**config.mk**
```make
export PLATFORM = asap7
export DESIGN_NAME = ccff_config_loader
export DESIGN_NICKNAME = d
export VERILOG_FILES = /design/src/rtl/ccff_loader_pkg.sv /design/src/rtl/ccff_ser.sv /design/src/rtl/ccff_config_loader.sv
export SDC_FILE = /design/constraint.sdc
export NUM_CORES = 1
export LEC_CHECK = 0
export BUFFER_PORTS_ARGS = -buffer_cell BUFx2_ASAP7_75t_R
export CAP_MARGIN = 20
export CELL_PAD_IN_SITES_DETAIL_PLACEMENT = 0
export CELL_PAD_IN_SITES_GLOBAL_PLACEMENT = 1
export CORE_ASPECT_RATIO = 1.75
export CORE_MARGIN = 1
export CORE_UTILIZATION = 44
export CORNER = WC
export DETAILED_ROUTE_END_ITERATION = 7
export PLACE_DENSITY_LB_ADDON = 0.1
export SYNTH_ARGS = -nofsm -noshare
export SYNTH_HDL_FRONTEND = slang
export SYNTH_SLANG_ARGS = --single-unit
```
**constraint.sdc**
```tcl
# times in ps, capacitances in fF
create_clock -name clk -period 370 [get_ports clk]
set_input_delay 55.5 -clock clk [delete_from_list [all_inputs] [get_ports clk]]
set_output_delay 55.5 -clock clk [all_outputs]
set_load 1 [all_outputs]
```
**src/rtl/ccff_loader_pkg.sv**
```systemverilog
// Shared types for the configuration-chain loader: controller states and a word-count helper.
package ccff_loader_pkg;

   typedef enum logic [1:0] {
      StIdle,
      StLoad,
      StShift,
      StDone
   } state_e;

   // Number of stream words needed to cover a chain of num bits with den-bit words.
   function automatic int unsigned ceil_div(input int unsigned num, input int unsigned den);
      return (num + den - 1) / den;
   endfunction

endpackage

```
**src/rtl/ccff_ser.sv**
```systemverilog
// Parallel-load, MSB-first shift register with its own bit-in-word counter.
module ccff_ser #(
   parameter int unsigned WORD_W = 8
) (
   input  logic              clk,
   input  logic              rst_n,
   input  logic              load_i,
   input  logic [WORD_W-1:0] data_i,
   input  logic              shift_i,
   output logic              ser_out_o,
   output logic              last_bit_o
);

   localparam int unsigned WbW = (WORD_W > 1) ? $clog2(WORD_W) : 1;

   logic [WORD_W-1:0] sreg_q, sreg_d;
   logic [WbW-1:0]    word_bit_q, word_bit_d;

   always_comb begin
      sreg_d     = sreg_q;
      word_bit_d = word_bit_q;
      if (load_i) begin
         sreg_d     = data_i;
         word_bit_d = '0;
      end else if (shift_i) begin
         sreg_d     = sreg_q << 1;
         word_bit_d = word_bit_q + WbW'(1);
      end
   end

   always_ff @(posedge clk or negedge rst_n) begin
      if (!rst_n) begin
         sreg_q     <= '0;
         word_bit_q <= '0;
      end else begin
         sreg_q     <= sreg_d;
         word_bit_q <= word_bit_d;
      end
   end

   assign ser_out_o  = sreg_q[WORD_W-1];
   assign last_bit_o = (word_bit_q == WbW'(WORD_W - 1));

endmodule

```
**src/rtl/ccff_config_loader.sv**
```systemverilog
// Streams bitstream words MSB-first onto the fabric configuration chain, CHAIN_LEN bits per load.
module ccff_config_loader
   import ccff_loader_pkg::*;
#(
   parameter int unsigned CHAIN_LEN = 20,
   parameter int unsigned WORD_W    = 8
) (
   input  logic              clk,
   input  logic              rst_n,
   input  logic              start,
   input  logic              abort,
   input  logic [WORD_W-1:0] in_data,
   input  logic              in_valid,
   output logic              in_ready,
   output logic              ccff_head,
   output logic              ccff_shift_en,
   input  logic              ccff_tail,
   output logic              busy,
   output logic              done,
   output logic              tail_last
);

   localparam int unsigned CntW = $clog2(CHAIN_LEN + 1);

   state_e          state_q, state_d;
   logic [CntW-1:0] bit_cnt_q, bit_cnt_d;
   logic            tail_last_q, tail_last_d;
   logic            ser_out, last_bit, final_bit, ser_load, ser_shift, start_ok;

   assign final_bit = (bit_cnt_q == CntW'(CHAIN_LEN - 1));
   assign start_ok  = start && ((state_q == StIdle) || (state_q == StDone));
   assign ser_load  = (state_q == StLoad) && in_valid;
   assign ser_shift = (state_q == StShift);

   ccff_ser #(
      .WORD_W(WORD_W)
   ) u_ser (
      .clk       (clk),
      .rst_n     (rst_n),
      .load_i    (ser_load),
      .data_i    (in_data),
      .shift_i   (ser_shift),
      .ser_out_o (ser_out),
      .last_bit_o(last_bit)
   );

   always_ff @(posedge clk or negedge rst_n) begin
      if (!rst_n) begin
         state_q <= StIdle;
      end else begin
         state_q <= state_d;
      end
   end

   always_comb begin
      state_d = state_q;
      if (abort) begin
         state_d = StIdle;
      end else begin
         unique case (state_q)
            StIdle:  if (start) state_d = StLoad;
            StLoad:  if (in_valid) state_d = StShift;
            StShift: begin
               // Chain length wins over word boundary: leftover bits of the last word are dropped.
               if (final_bit) begin
                  state_d = StDone;
               end else if (last_bit) begin
                  state_d = StLoad;
               end
            end
            StDone:  if (start) state_d = StLoad;
            default: state_d = StIdle;
         endcase
      end
   end

   always_comb begin
      bit_cnt_d   = bit_cnt_q;
      tail_last_d = tail_last_q;
      if (!abort) begin
         if (start_ok) begin
            bit_cnt_d = '0;
         end else if (state_q == StShift) begin
            bit_cnt_d = bit_cnt_q + CntW'(1);
            if (final_bit) begin
               tail_last_d = ccff_tail;
            end
         end
      end
   end

   always_ff @(posedge clk or negedge rst_n) begin
      if (!rst_n) begin
         bit_cnt_q   <= '0;
         tail_last_q <= 1'b0;
      end else begin
         bit_cnt_q   <= bit_cnt_d;
         tail_last_q <= tail_last_d;
      end
   end

   always_comb begin
      in_ready      = (state_q == StLoad);
      ccff_shift_en = (state_q == StShift);
      ccff_head     = (state_q == StShift) && ser_out;
      busy          = (state_q == StLoad) || (state_q == StShift);
      done          = (state_q == StDone);
      tail_last     = tail_last_q;
   end

endmodule

```
==> results of run 1 <==
## power by group through the flow
| stage | registers (mW) | clock network (mW) | logic (mW) |
|---|---|---|---|
| 6_report | 0.0693 | 0.0225 | 0.0722 |
| 3_3_place_gp | 0.0703 | 0 | 0.0631 |
| 5_1_grt | 0.0705 | 0.0244 | 0.0761 |
| 2_1_floorplan | 0.0710 | 0 | 0.0525 |
| 4_1_cts | 0.0696 | 0.0233 | 0.0707 |
| 3_5_place_dp | 0.0711 | 0 | 0.0637 |
## metrics by stage
step / instances / total power [mW] / utilization, % / TNS (ps)
3_5_place_dp: 210 / 0.135 / 58.1 / 0
6_report: 225 / 0.164 / 62.5 / -3.23
5_1_grt: 225 / 0.171 / 62.5 / -38.8
2_1_floorplan: 133 / 0.124 / - / 0
4_1_cts: 224 / 0.164 / 62.0 / -4.85
3_3_place_gp: 210 / 0.133 / 58.1 / 0
## synth_stat cells, drive strengths merged, types with 3 or more instances
cell        n
INV        22
DFFASRHQN  19
AO21       14
AND3        8
AO32        7
BUF         6
OR3         6
NOR2        5
OA211       4
OA21        4
AND2        3
OAI21       3
## final cells by class
cell class                      instances  area (sq um)
Clock buffer                            4         0.292
Fill cell                             209          12.6
Inverter                               22         0.977
Multi-Input combinational cell         67          6.90
Sequential cell                        19          7.20
Tap cell                               56          1.63
Tie cell                               19         0.831
Timing Repair Buffer                   38          3.09
## critical path, stage by stage (launching register included)
cell	delay (ps)
DFFASRHQNx1	110
BUFx3	44
BUFx6f	28
XOR2x1	39
BUFx3	30
## path summary, 6_finish.rpt
check	start	depth (start not counted)	end
min in group asynchronous	rst_n	2	tail_last
max in group asynchronous	rst_n	2	u_ser.word_bit_q[2]
hold reg to reg	u_ser.sreg_q[4]	2	u_ser.sreg_q[4]
hold / removal	in_data[0]	2	u_ser.sreg_q[0]
setup / recovery	state_q[1]	4	busy
setup reg to reg	state_q[1]	6	bit_cnt_q[3]
## registers in the layout (all words and copies together) (netlist names)
signal / flops
u_ser.word_bit_q: 3
bit_cnt_q: 5
u_ser.sreg_q: 8
tail_last: 1
state_q: 2
## cells by family after synthesis
logic type,Yosys count
xor+xnor,2
flops,19
compound gates,34
buf+inv,28
fa+ha+maj,1
other cells,1
simple gates,30
## per-layer routing
metal | global-route usage [%] | share of wire [%]
M5 | 3.02 | 4.3
M4 | 1.25 | 6.8
M7 | 0 | 0
M6 | 0 | 0
M2 | 11.7 | 30
M3 | 15.5 | 58
## timing repair
item	CTS	global route
setup buffers	8	1
hold endpoints to repair	19	0
hold buffers	1	0
endpoints found under the setup margin	3	14
resized for setup	9	3
gates cloned	1	0
==> key figures, run 1 <==
Synthesis
  • Top cell type by total area after synthesis: DFFASRHQNx1
  • Main combinational cell family by area after synthesis: compound AO/OA/AOI/OAI gates
  • Cells after Synth: 115
  • Average size of a mapped cell: 0.136 sq um
  • Post-synthesis sequential area ratio: 46.0%
  • Synthesized cell area: 15.6 sq um
  • Xor/xnor cell area share of the yosys netlist: 2.24%
  • Simple-gate share of the synthesized area: 17.4%
  • Compound-cell area share of the yosys netlist: 22.8%
  • Synthesis warning total: 1
  • Adder-cell area share of the yosys netlist: 0.839%
  • Fraction of registers with async set or reset after synthesis: 100%
  • Unique cell type count in the Yosys netlist: 25
  • Leading register cell type out of synthesis: DFFASRHQNx1
  • Ranking of synthesized cells by area: DFFASRHQNx1 (46%), AO21x1 (7.3%), INVx1 (6.2%), AO32x1 (5.2%), AND3x1 (4.5%)
  • Area share of the leading cell type in the synthesized netlist: 46.0%
  • Flop and latch count out of synthesis: 19

Floorplan
  • Number of I/O pins: 20
  • Total number of placement rows: 28
  • Die Span X: 6.51 um
  • Height of the chip: 9.89 um
  • Placeable core region: 33.5 sq um
  • Die area: 64.3 sq um
  • Starting utilization of the core area: 46.7%

Routing
  • M2 wire length: 99 um
  • DRC violations left: 0
  • Detail Route M3 WL: 188 um
  • Count of antenna-violating nets left after detailed routing: 0
  • Count of routing violations after the opening detailed-route iteration: 24
  • Total wirelength of the detailed-routed design: 325 um
  • Routed wirelength normalized by instance count: 1.44 um
  • Per-cell via count in the routed design: 5.42
  • Vias post-DR: 1219
  • Number of search-and-repair iterations in the first detailed-routing pass: 2
  • WL M4: 22 um

Worst hold path
  • Min-delay worst type: input port to flip-flop

Power and ir drop
  • Internal power of the cells: 0.107 mW
  • Switching portion of total power: 34.8%
  • Proportion of power drawn by the clock network: 13.7%
  • Leakage component of the power: 208 nW
  • Power per Cell Area: 7840 nW/um^2
  • Fraction of power consumed by combinational cells: 44.0%
  • Max VDD drop: 0.00298 V
  • Switching Power: 0.0571 mW
  • Fraction of power consumed by sequential logic: 42.3%

Setup path
  • CP Launch Type: flip-flop
  • Critical path start-end classification: flip-flop to output pin
  • Crit path required time: 315 ps
  • Setup crit end kind: output pin
  • Biggest fanout along the worst timing path: 4
  • Register-to-register setup slack: 5 ps
  • Data arrival at the endpoint of the critical path: 318 ps

Placed design
  • Placed standard-cell area: 19.5 sq um
  • RePlAce Congestion: 0.517
  • HPWL after detailed placement: 245 um
  • Pre-CTS setup slack: 8.49 ps
  • Port Buffer Count: 19

CTS
  • Clk buf depth: 2
  • Clock slew at reported path FFs: 48 ps
  • Depth of the CTS H-tree: 1
  • Clock sink total: 19
  • Root cell of the clock tree: BUFx2
  • Clk Latency, worst-skew pair: 67 ps
  • TritonCTS clock tree: built
  • Num CTS Buffers: 3

Timing
  • Least-Margin Pin Slew: 128 ps
  • Worst hold margin: 11.8 ps
  • Normalized max-slew margin: 59.9%
  • Period Utilization, post-route: 101%
  • Unrepaired setup endpoints after global routing: true
  • Final Skew: 5.84 ps
  • Least setup slack across all paths after layout: -3.23 ps
  • Final hold violations: 0
  • Final period demand of the worst path: 373 ps
  • Max Clk Rate: 2680 MHz
  • Number of max-slew violations in the final report: 0
  • Final setup violation count: 1

Global route
  • Number of global-route vias before repair: 1217
  • Wire length of the first global-routing pass: 534 um
  • Remaining global-route overflow: 0
  • Total Routing Usage GR: 6.57%
  • Maximum number of pins on one net before global-route repair: 20

Finish
  • Antenna diodes: 0
  • Leading cell type in the layout, fill and taps excluded: BUFx2
  • Signed area change from the synthesized netlist to the final layout: 33.7%
  • Number of nets in the final layout: 184
  • Area of all placed cells without fillers: 20.9 sq um
  • Fraction of layout cells with a size suffix above 1: 34.3%
  • Top library cells by usage in the layout, fill and taps aside: BUFx2 (32), INVx1 (21), DFFASRHQNx1 (19), TIEHIx1 (19), AO21x1 (13)

Job
  • Maximum capacitance violations: 0

Status
  • Run status: complete, but fails checks
  • Failing checks: setup timing
Note: power is estimated with default switching activity, not from simulation.
==> run 2: changes to the inputs <==
--- a/config.mk
+++ b/config.mk
@@ -10,5 +10,5 @@
 export CELL_PAD_IN_SITES_DETAIL_PLACEMENT = 0
 export CELL_PAD_IN_SITES_GLOBAL_PLACEMENT = 1
-export CORE_ASPECT_RATIO = 1.75
+export CORE_ASPECT_RATIO = 0.75
 export CORE_MARGIN = 1
 export CORE_UTILIZATION = 44
==> constraint.sdc (replaced) <==
# times in ps, capacitances in fF
create_clock -name clk -period 370 [get_ports clk]
set_input_delay 37 -clock clk [delete_from_list [all_inputs] [get_ports clk]]
set_output_delay 37 -clock clk [all_outputs]
set_load 1 [all_outputs]
==> run 2 against run 1 <==
The run now ends clean. Utilization down 1.8 points. Sequential cell count stayed put. Clock skew up 0.78 ps. Final cell count decreased by 8.0%. Combinational power shrank 4.6%. Register-to-register slack improved by 10 ps. Cell area fell by 3.3%. Count of clock-buffer cells in the layout unchanged. Via count rose by 0.16%. Non-clock buffer count rose by 2.
==> key figures, run 2 (same netlist as run 1, synthesis figures left out) <==
Status
  • Run status: finished, final reports clean (was complete, but fails checks)

Finish
  • Leading cell type in the layout, fill and taps excluded: BUFx2 (unchanged)
  • Antenna diodes: 0 (unchanged)
  • Signed area change from the synthesized netlist to the final layout: 29.4% (was 33.7%)
  • Max FFs per register: 8 (unchanged)
  • Fraction of layout cells with a size suffix above 1: 34.5% (was 34.3%)
  • Top library cells by usage in the layout, fill and taps aside: BUFx2 (39), INVx1 (21), DFFASRHQNx1 (19), TIEHIx1 (19), AO21x1 (13) (was BUFx2 (32), INVx1 (21), DFFASRHQNx1 (19), TIEHIx1 (19), AO21x1 (13))
  • Number of nets in the final layout: 186 (was 184)
  • Top reg by flops: u_ser.sreg_q (unchanged)
  • Fill cell count: 204 (was 209)
  • Largest registers: u_ser.sreg_q: 8 flops, bit_cnt_q: 5 flops, u_ser.word_bit_q: 3 flops (unchanged)

Power and ir drop
  • Leakage component of the power: 204 nW (was 208 nW)
  • Max VDD drop: 0.00234 V (was 0.00298 V)
  • Power per Cell Area: 7950 nW/um^2 (was 7840 nW/um^2)
  • Post-layout power: 0.161 mW (was 0.164 mW)

Setup path
  • Setup crit end kind: output pin (unchanged)
  • CP Launch Type: flip-flop (unchanged)
  • Reg2Reg Launch Point: state_q[1] (unchanged)
  • Crit path required time: 333 ps (was 315 ps)
  • Terminus of the critical flop-to-flop path: u_ser.sreg_q[6] (was bit_cnt_q[3])
  • Register-to-register setup slack: 15 ps (was 5 ps)
  • Data arrival at the endpoint of the critical path: 319 ps (was 318 ps)
  • Biggest fanout along the worst timing path: 6 (was 4)
  • Depth of the worst register-to-register path: 5 (was 6)
  • Critical path start-end classification: flip-flop to output pin (unchanged)

CTS
  • Clock sink total: 19 (unchanged)
  • Clock slew at reported path FFs: 51 ps (was 48 ps)
  • TritonCTS clock tree: built (unchanged)
  • Depth of the CTS H-tree: 1 (unchanged)
  • Root cell of the clock tree: BUFx2 (unchanged)
  • Num CTS Buffers: 3 (unchanged)
  • Clk Latency, worst-skew pair: 68 ps (was 67 ps)
  • Clk buf depth: 2 (unchanged)

Timing
  • Setup Total Neg Slack: 0 ps (was -3.23 ps)
  • Final period demand of the worst path: 356 ps (was 373 ps)
  • Period Utilization, post-route: 96.2% (was 101%)
  • Least-Margin Pin Slew: 126 ps (was 128 ps)
  • Max Clk Rate: 2810 MHz (was 2680 MHz)
  • Worst hold margin: 14.5 ps (was 11.8 ps)
  • Final Skew: 6.62 ps (was 5.84 ps)
  • Final setup violation count: 0 (was 1)
  • Normalized max-slew margin: 60.8% (was 59.9%)
  • Number of max-slew violations in the final report: 0 (unchanged)
  • Final hold violations: 0 (unchanged)
  • Unrepaired setup endpoints after global routing: true (unchanged)

Routing
  • Total wirelength of the detailed-routed design: 304 um (was 325 um)
  • Per-cell via count in the routed design: 5.90 (was 5.42)
  • Vias post-DR: 1221 (was 1219)
  • Detail Route M3 WL: 131 um (was 188 um)
  • DRC violations left: 0 (unchanged)
  • Count of antenna-violating nets left after detailed routing: 0 (unchanged)
  • Number of search-and-repair iterations in the first detailed-routing pass: 2 (unchanged)
  • Routed wirelength normalized by instance count: 1.47 um (was 1.44 um)
  • WL M4: 40 um (was 22 um)
  • Count of routing violations after the opening detailed-route iteration: 31 (was 24)
  • M2 wire length: 120 um (was 99 um)

Floorplan
  • Number of I/O pins: 20 (unchanged)
  • Total number of placement rows: 18 (was 28)
  • Placeable core region: 33.3 sq um (was 33.5 sq um)
  • Height of the chip: 7.16 um (was 9.89 um)
  • Die area: 63.7 sq um (was 64.3 sq um)
  • Die Span X: 8.89 um (was 6.51 um)
  • Starting utilization of the core area: 46.9% (was 46.7%)

Job
  • Maximum capacitance violations: 0 (unchanged)

Global route
  • Wire length of the first global-routing pass: 525 um (was 534 um)
  • Number of global-route vias before repair: 1211 (was 1217)
  • Remaining global-route overflow: 0 (unchanged)
  • Maximum number of pins on one net before global-route repair: 20 (unchanged)
  • Total Routing Usage GR: 6.50% (was 6.57%)

Placed design
  • Port Buffer Count: 19 (unchanged)
  • RePlAce Congestion: 0.507 (was 0.517)
  • HPWL after detailed placement: 235 um (was 245 um)

Worst hold path
  • Endpoint of the worst hold-timing path: u_ser.sreg_q[7] (was u_ser.sreg_q[0])
  • Hold Path Cell Cnt: 3 (was 2)
  • Launch instance of the worst min-delay path: in_data[7] (was in_data[0])
  • Min-delay worst type: input port to flip-flop (unchanged)
==> run 2: changes by cell type in the layout (fill, tap and decap cells not counted) <==
cell | before | now
BUFx2 | 32 | 39
NAND2x2 | 1 | 0
BUFx6f | 3 | 2
BUFx3 | 7 | 3
AND2x4 | 1 | 0
AND2x2 | 2 | 3
NAND2x1 | 1 | 2
==> run 2: worst max-delay path, cell delays in order (launching register included) <==
cell         delay [ps]
DFFASRHQNx1         120
INVx2                34
BUFx6f               34
AND3x1               35
BUFx2                28
==> run 2: where the power goes <==
group / internal [mW] / switching, mW
combinational: 0.0339 / 0.0348
clock: 0.00858 / 0.0143
sequential: 0.0620 / 0.00715
==> run 2: through the flow <==
stage | instance area (sq um) | util [%] | setup WS (ps) | instances
floorplan | 16.4 | - | 28.8 | 133
detailed placement | 19.0 | 57.0 | 23.9 | 192
global placement | 19.0 | 57.0 | 29.8 | 192
global route | 20.2 | 60.7 | -1.40 | 207
CTS | 19.9 | 59.8 | 2.52 | 204
finish | 20.2 | 60.7 | 14.2 | 207
==> run 2: cell type report <==
class,instances,area (sq um),share of cell area [%]
sequential,19,7.20,35.6
multi-input combinational,67,6.78,33.5
timing repair buffer,40,3.11,15.3
tap,36,1.05,5.19
inverter,22,0.977,4.83
tie,19,0.831,4.11
clock buffer,4,0.292,1.44
==> run 2: worst max path at each step <==
stage                       startpoint               to  slack (ps)  cells past startpoint
after detailed placement    state_q[1]  u_ser.sreg_q[6]          24                      5
after floorplan           bit_cnt_q[1]     bit_cnt_q[4]          29                      4
final                       state_q[1]        ccff_head          14                      4
after global routing        state_q[0]         in_ready          -1                      4
after CTS                   state_q[0]    ccff_shift_en           3                      5
after global placement      state_q[1]     bit_cnt_q[3]          30                      5
==> run 2: what timing repair did <==
| action | in CTS | in global routing |
|---|---|---|
| hold endpoints to repair | 20 | 0 |
| hold buffers | 4 | 0 |
| pin swaps | 0 | 0 |
| setup buffers | 4 | 3 |
| cloned | 0 | 0 |
| resized for setup | 2 | 4 |
| endpoints found under the setup margin | 2 | 3 |
==> run 2: metal layers <==
layer,vias to the layer above,part of all wire [%],track usage (%)
M1,485,-,-
M2,635,39,15.8
M3,88,43,11.4
M4,13,13,3.08
M5,0,3.6,1.75
M6,0,0,0
M7,-,0,0
==> run 3: changes to the inputs <==
- CORE_UTILIZATION: 44 -> 45
- MAX_ROUTING_LAYER: default -> M5
- SYNTH_HIERARCHICAL: default -> 1
- SYNTH_MINIMUM_KEEP_SIZE: default -> 0
==> run 3 against run 2 <==
Worst hold slack got worse by 3.3 ps. Utilization is 3.0 points lower. Maximum frequency barely moved. Synthesized area rose by 8.0%.
==> key figures, run 3 <==
Synthesis
  • Adder-cell area share of the yosys netlist: 1.55% (was 0.839%)
  • Compound-cell area share of the yosys netlist: 19.8% (was 22.8%)
  • Leading register cell type out of synthesis: DFFASRHQNx1 (unchanged)
  • Cells after Synth: 117 (was 115)
  • Area share of the leading cell type in the synthesized netlist: 42.6% (was 46.0%)
  • Main combinational cell family by area after synthesis: simple AND/OR/NAND/NOR gates (was compound AO/OA/AOI/OAI gates)
  • Post-synthesis sequential area ratio: 42.6% (was 46.0%)
  • Synthesis warning total: 33 (was 1)
  • Synth top cells by count: DFFASRHQNx1 (19), INVx1 (17), OA211x2 (9) (was INVx1 (22), DFFASRHQNx1 (19), AO21x1 (13))
  • Synthesized cell area: 16.9 sq um (was 15.6 sq um)
  • Xor/xnor cell area share of the yosys netlist: 1.98% (was 2.24%)
  • Ranking of synthesized cells by area: DFFASRHQNx1 (43%), BUFx12f (6.2%), OA211x2 (6.2%), INVx1 (4.4%), NAND2x1 (4.1%) (was DFFASRHQNx1 (46%), AO21x1 (7.3%), INVx1 (6.2%), AO32x1 (5.2%), AND3x1 (4.5%))
  • Leading cell type by number of instances after synthesis: DFFASRHQNx1 (was INVx1)
  • Average size of a mapped cell: 0.144 sq um (was 0.136 sq um)
  • Unique cell type count in the Yosys netlist: 30 (was 25)
  • Simple-gate share of the synthesized area: 20.3% (was 17.4%)
  • Top cell type by total area after synthesis: DFFASRHQNx1 (unchanged)
  • Fraction of registers with async set or reset after synthesis: 100% (unchanged)
  • Flop and latch count out of synthesis: 19 (unchanged)

Routing
  • Per-cell via count in the routed design: 5.74 (was 5.90)
  • Count of routing violations after the opening detailed-route iteration: 9 (was 31)
  • Count of antenna-violating nets left after detailed routing: 0 (unchanged)
  • Vias post-DR: 1205 (was 1221)
  • Routed wirelength normalized by instance count: 1.37 um (was 1.47 um)
  • Number of search-and-repair iterations in the first detailed-routing pass: 3 (was 2)
  • DRC violations left: 0 (unchanged)
  • Total wirelength of the detailed-routed design: 288 um (was 304 um)

CTS
  • Clk buf depth: 2 (unchanged)
  • Clk Latency, worst-skew pair: 67 ps (was 68 ps)
  • Depth of the CTS H-tree: 1 (unchanged)
  • Clock sink total: 19 (unchanged)
  • TritonCTS clock tree: built (unchanged)
  • Root cell of the clock tree: BUFx2 (unchanged)
  • Clock slew at reported path FFs: 48 ps (was 51 ps)
  • Num CTS Buffers: 3 (unchanged)

Finish
  • Antenna diodes: 0 (unchanged)
  • Max FFs per register: 8 (unchanged)
  • Fraction of layout cells with a size suffix above 1: 43.6% (was 34.5%)
  • Top library cells by usage in the layout, fill and taps aside: BUFx2 (42), DFFASRHQNx1 (19), TIEHIx1 (19) (was BUFx2 (39), INVx1 (21), DFFASRHQNx1 (19), TIEHIx1 (19), AO21x1 (13))
  • Area of the multi-input gates: 7.44 sq um (was 6.78 sq um)
  • Sequential cell area: 7.20 sq um (unchanged)
  • Signed area change from the synthesized netlist to the final layout: 23.0% (was 29.4%)
  • Leading cell type in the layout, fill and taps excluded: BUFx2 (unchanged)
  • Top reg by flops: u_ser/sreg_q (was u_ser.sreg_q)
  • Largest registers: u_ser/sreg_q: 8 flops, bit_cnt_q: 5 flops, u_ser/word_bit_q: 3 flops (was u_ser.sreg_q: 8 flops, bit_cnt_q: 5 flops, u_ser.word_bit_q: 3 flops)
  • Fill cell count: 213 (was 204)
  • Number of nets in the final layout: 187 (was 186)

Status
  • Run status: finished, final reports clean (unchanged)

Timing
  • Unrepaired setup endpoints after global routing: false (was true)
  • Worst hold margin: 11.2 ps (was 14.5 ps)
  • Number of max-slew violations in the final report: 0 (unchanged)
  • Final period demand of the worst path: 355 ps (was 356 ps)
  • Final Skew: 6.04 ps (was 6.62 ps)
  • Normalized max-slew margin: 61.7% (was 60.8%)
  • Least-Margin Pin Slew: 122 ps (was 126 ps)
  • Setup Total Neg Slack: 0 ps (unchanged)
  • Final setup violation count: 0 (unchanged)
  • Period Utilization, post-route: 96.1% (was 96.2%)
  • Max Clk Rate: 2810 MHz (about the same)
  • Final hold violations: 0 (unchanged)

Power and ir drop
  • Max VDD drop: 0.00182 V (was 0.00234 V)
  • Leakage component of the power: 201 nW (was 204 nW)
  • Power per Cell Area: 6860 nW/um^2 (was 7950 nW/um^2)

Global route
  • Maximum number of pins on one net before global-route repair: 20 (unchanged)
  • Wire length of the first global-routing pass: 496 um (was 525 um)
  • Number of global-route vias before repair: 1184 (was 1211)
  • Total Routing Usage GR: 7.95% (was 6.50%)
  • Remaining global-route overflow: 0 (unchanged)

Floorplan
  • Die Span X: 9.08 um (was 8.89 um)
  • Number of I/O pins: 20 (unchanged)
  • Height of the chip: 7.31 um (was 7.16 um)
  • Total number of placement rows: 19 (was 18)
  • Placeable core region: 36.0 sq um (was 33.3 sq um)
  • Starting utilization of the core area: 46.9% (about the same)
  • Die area: 66.3 sq um (was 63.7 sq um)

Setup path
  • Max incr delay on CP: 120 ps (about the same)
  • Crit path max-delay family: flip-flops (unchanged)
  • Depth of the worst register-to-register path: 5 (unchanged)
  • Setup crit end kind: output pin (unchanged)
  • Depth of the critical timing path with buffers and inverters included: 3 (was 4)
  • Crit path required time: 333 ps (about the same)
  • Biggest fanout along the worst timing path: 19 (was 6)
  • Crit path buf inv count: 2 (was 3)
  • Critical path start-end classification: flip-flop to output pin (unchanged)
  • Slowest stage cell, crit path: DFFASRHQNx1 (unchanged)
  • Series of cell instances along the critical path: BUFx3, AND2x4, BUFx2 (was INVx2, BUFx6f, AND3x1, BUFx2)
  • Data arrival at the endpoint of the critical path: 318 ps (was 319 ps)
  • CP Launch Type: flip-flop (unchanged)

Worst hold path
  • Min-delay worst type: input port to flip-flop (unchanged)
  • Hold Path Cell Cnt: 3 (unchanged)

Placed design
  • RePlAce Congestion: 0.540 (was 0.507)
  • Port Buffer Count: 19 (unchanged)
  • HPWL after detailed placement: 209 um (was 235 um)

Job
  • Maximum capacitance violations: 0 (unchanged)
[run 3: through the flow]
stage | util [%] | std cells | area, sq um | power (mW) | worst slack (ps)
floorplan | - | 134 | 17.6 | 0.112 | 3.88
global placement | 53.4 | 190 | 19.2 | 0.117 | 15.3
detailed placement | 53.4 | 190 | 19.2 | 0.118 | 11.5
CTS | 57.4 | 209 | 20.7 | 0.143 | 1.84
global route | 57.7 | 210 | 20.8 | 0.149 | 1.26
finish | 57.7 | 210 | 20.8 | 0.143 | 14.5
[run 3: kinds of logic after synthesis]
family	count (synthesis)
AO/OA/AOI/OAI	30
adder cells (fa/ha/maj)	2
other	2
buffers and inverters	26
AND/OR/NAND/NOR	36
XOR/XNOR	2
flip-flops	19
[run 3: path summary, 6_finish.rpt]
check | startpoint | slack [ps] | to
setup / recovery | state_q[0] | 15 | ccff_shift_en
hold / removal | abort | 11 | state_q[1]
setup reg to reg | state_q[1] | 16 | u_ser/word_bit_q[2]
hold reg to reg | tail_last | 105 | tail_last
max in group asynchronous | rst_n | 255 | u_ser/sreg_q[0]
min in group asynchronous | rst_n | 23 | u_ser/word_bit_q[0]
[run 3: repair_timing]
action	in CTS	in global routing
hold endpoints to repair	28	0
hold buffers	12	0
gates resized for setup	1	2
endpoints found under the setup margin	2	2
setup buffers	3	1
[run 3: routing by layer]
layer  vias up  routed length [um]  global-route usage (%)
M6           0                   0                       -
M5           0                  10                    2.27
M1         478                   -                       -
M3          52                 140                    12.2
M2         659                 119                    13.0
M4          16                  19                    2.32
M7           -                   0                       -
[run 3: report_power, final]
group / total, mW / switching, mW / internal, mW
Sequential: 0.0665 / 0.0107 / 0.0558
Combinational: 0.0539 / 0.0221 / 0.0316
Clock: 0.0223 / 0.0137 / 0.00857
[run 3: tightest hold or removal path, cell delays in order]
cell,delay (ps)
BUFx2,19
BUFx2,34
AOI211x1,18
[run 3: layout make-up]
cell class / count / area share (%)
Clock buffer: 4 / 1.40
Inverter: 19 / 4.28
Multi-Input combinational cell: 70 / 35.8
Sequential cell: 19 / 34.6
Tap cell: 38 / 5.33
Tie cell: 19 / 4.00
Timing Repair Buffer: 41 / 14.6
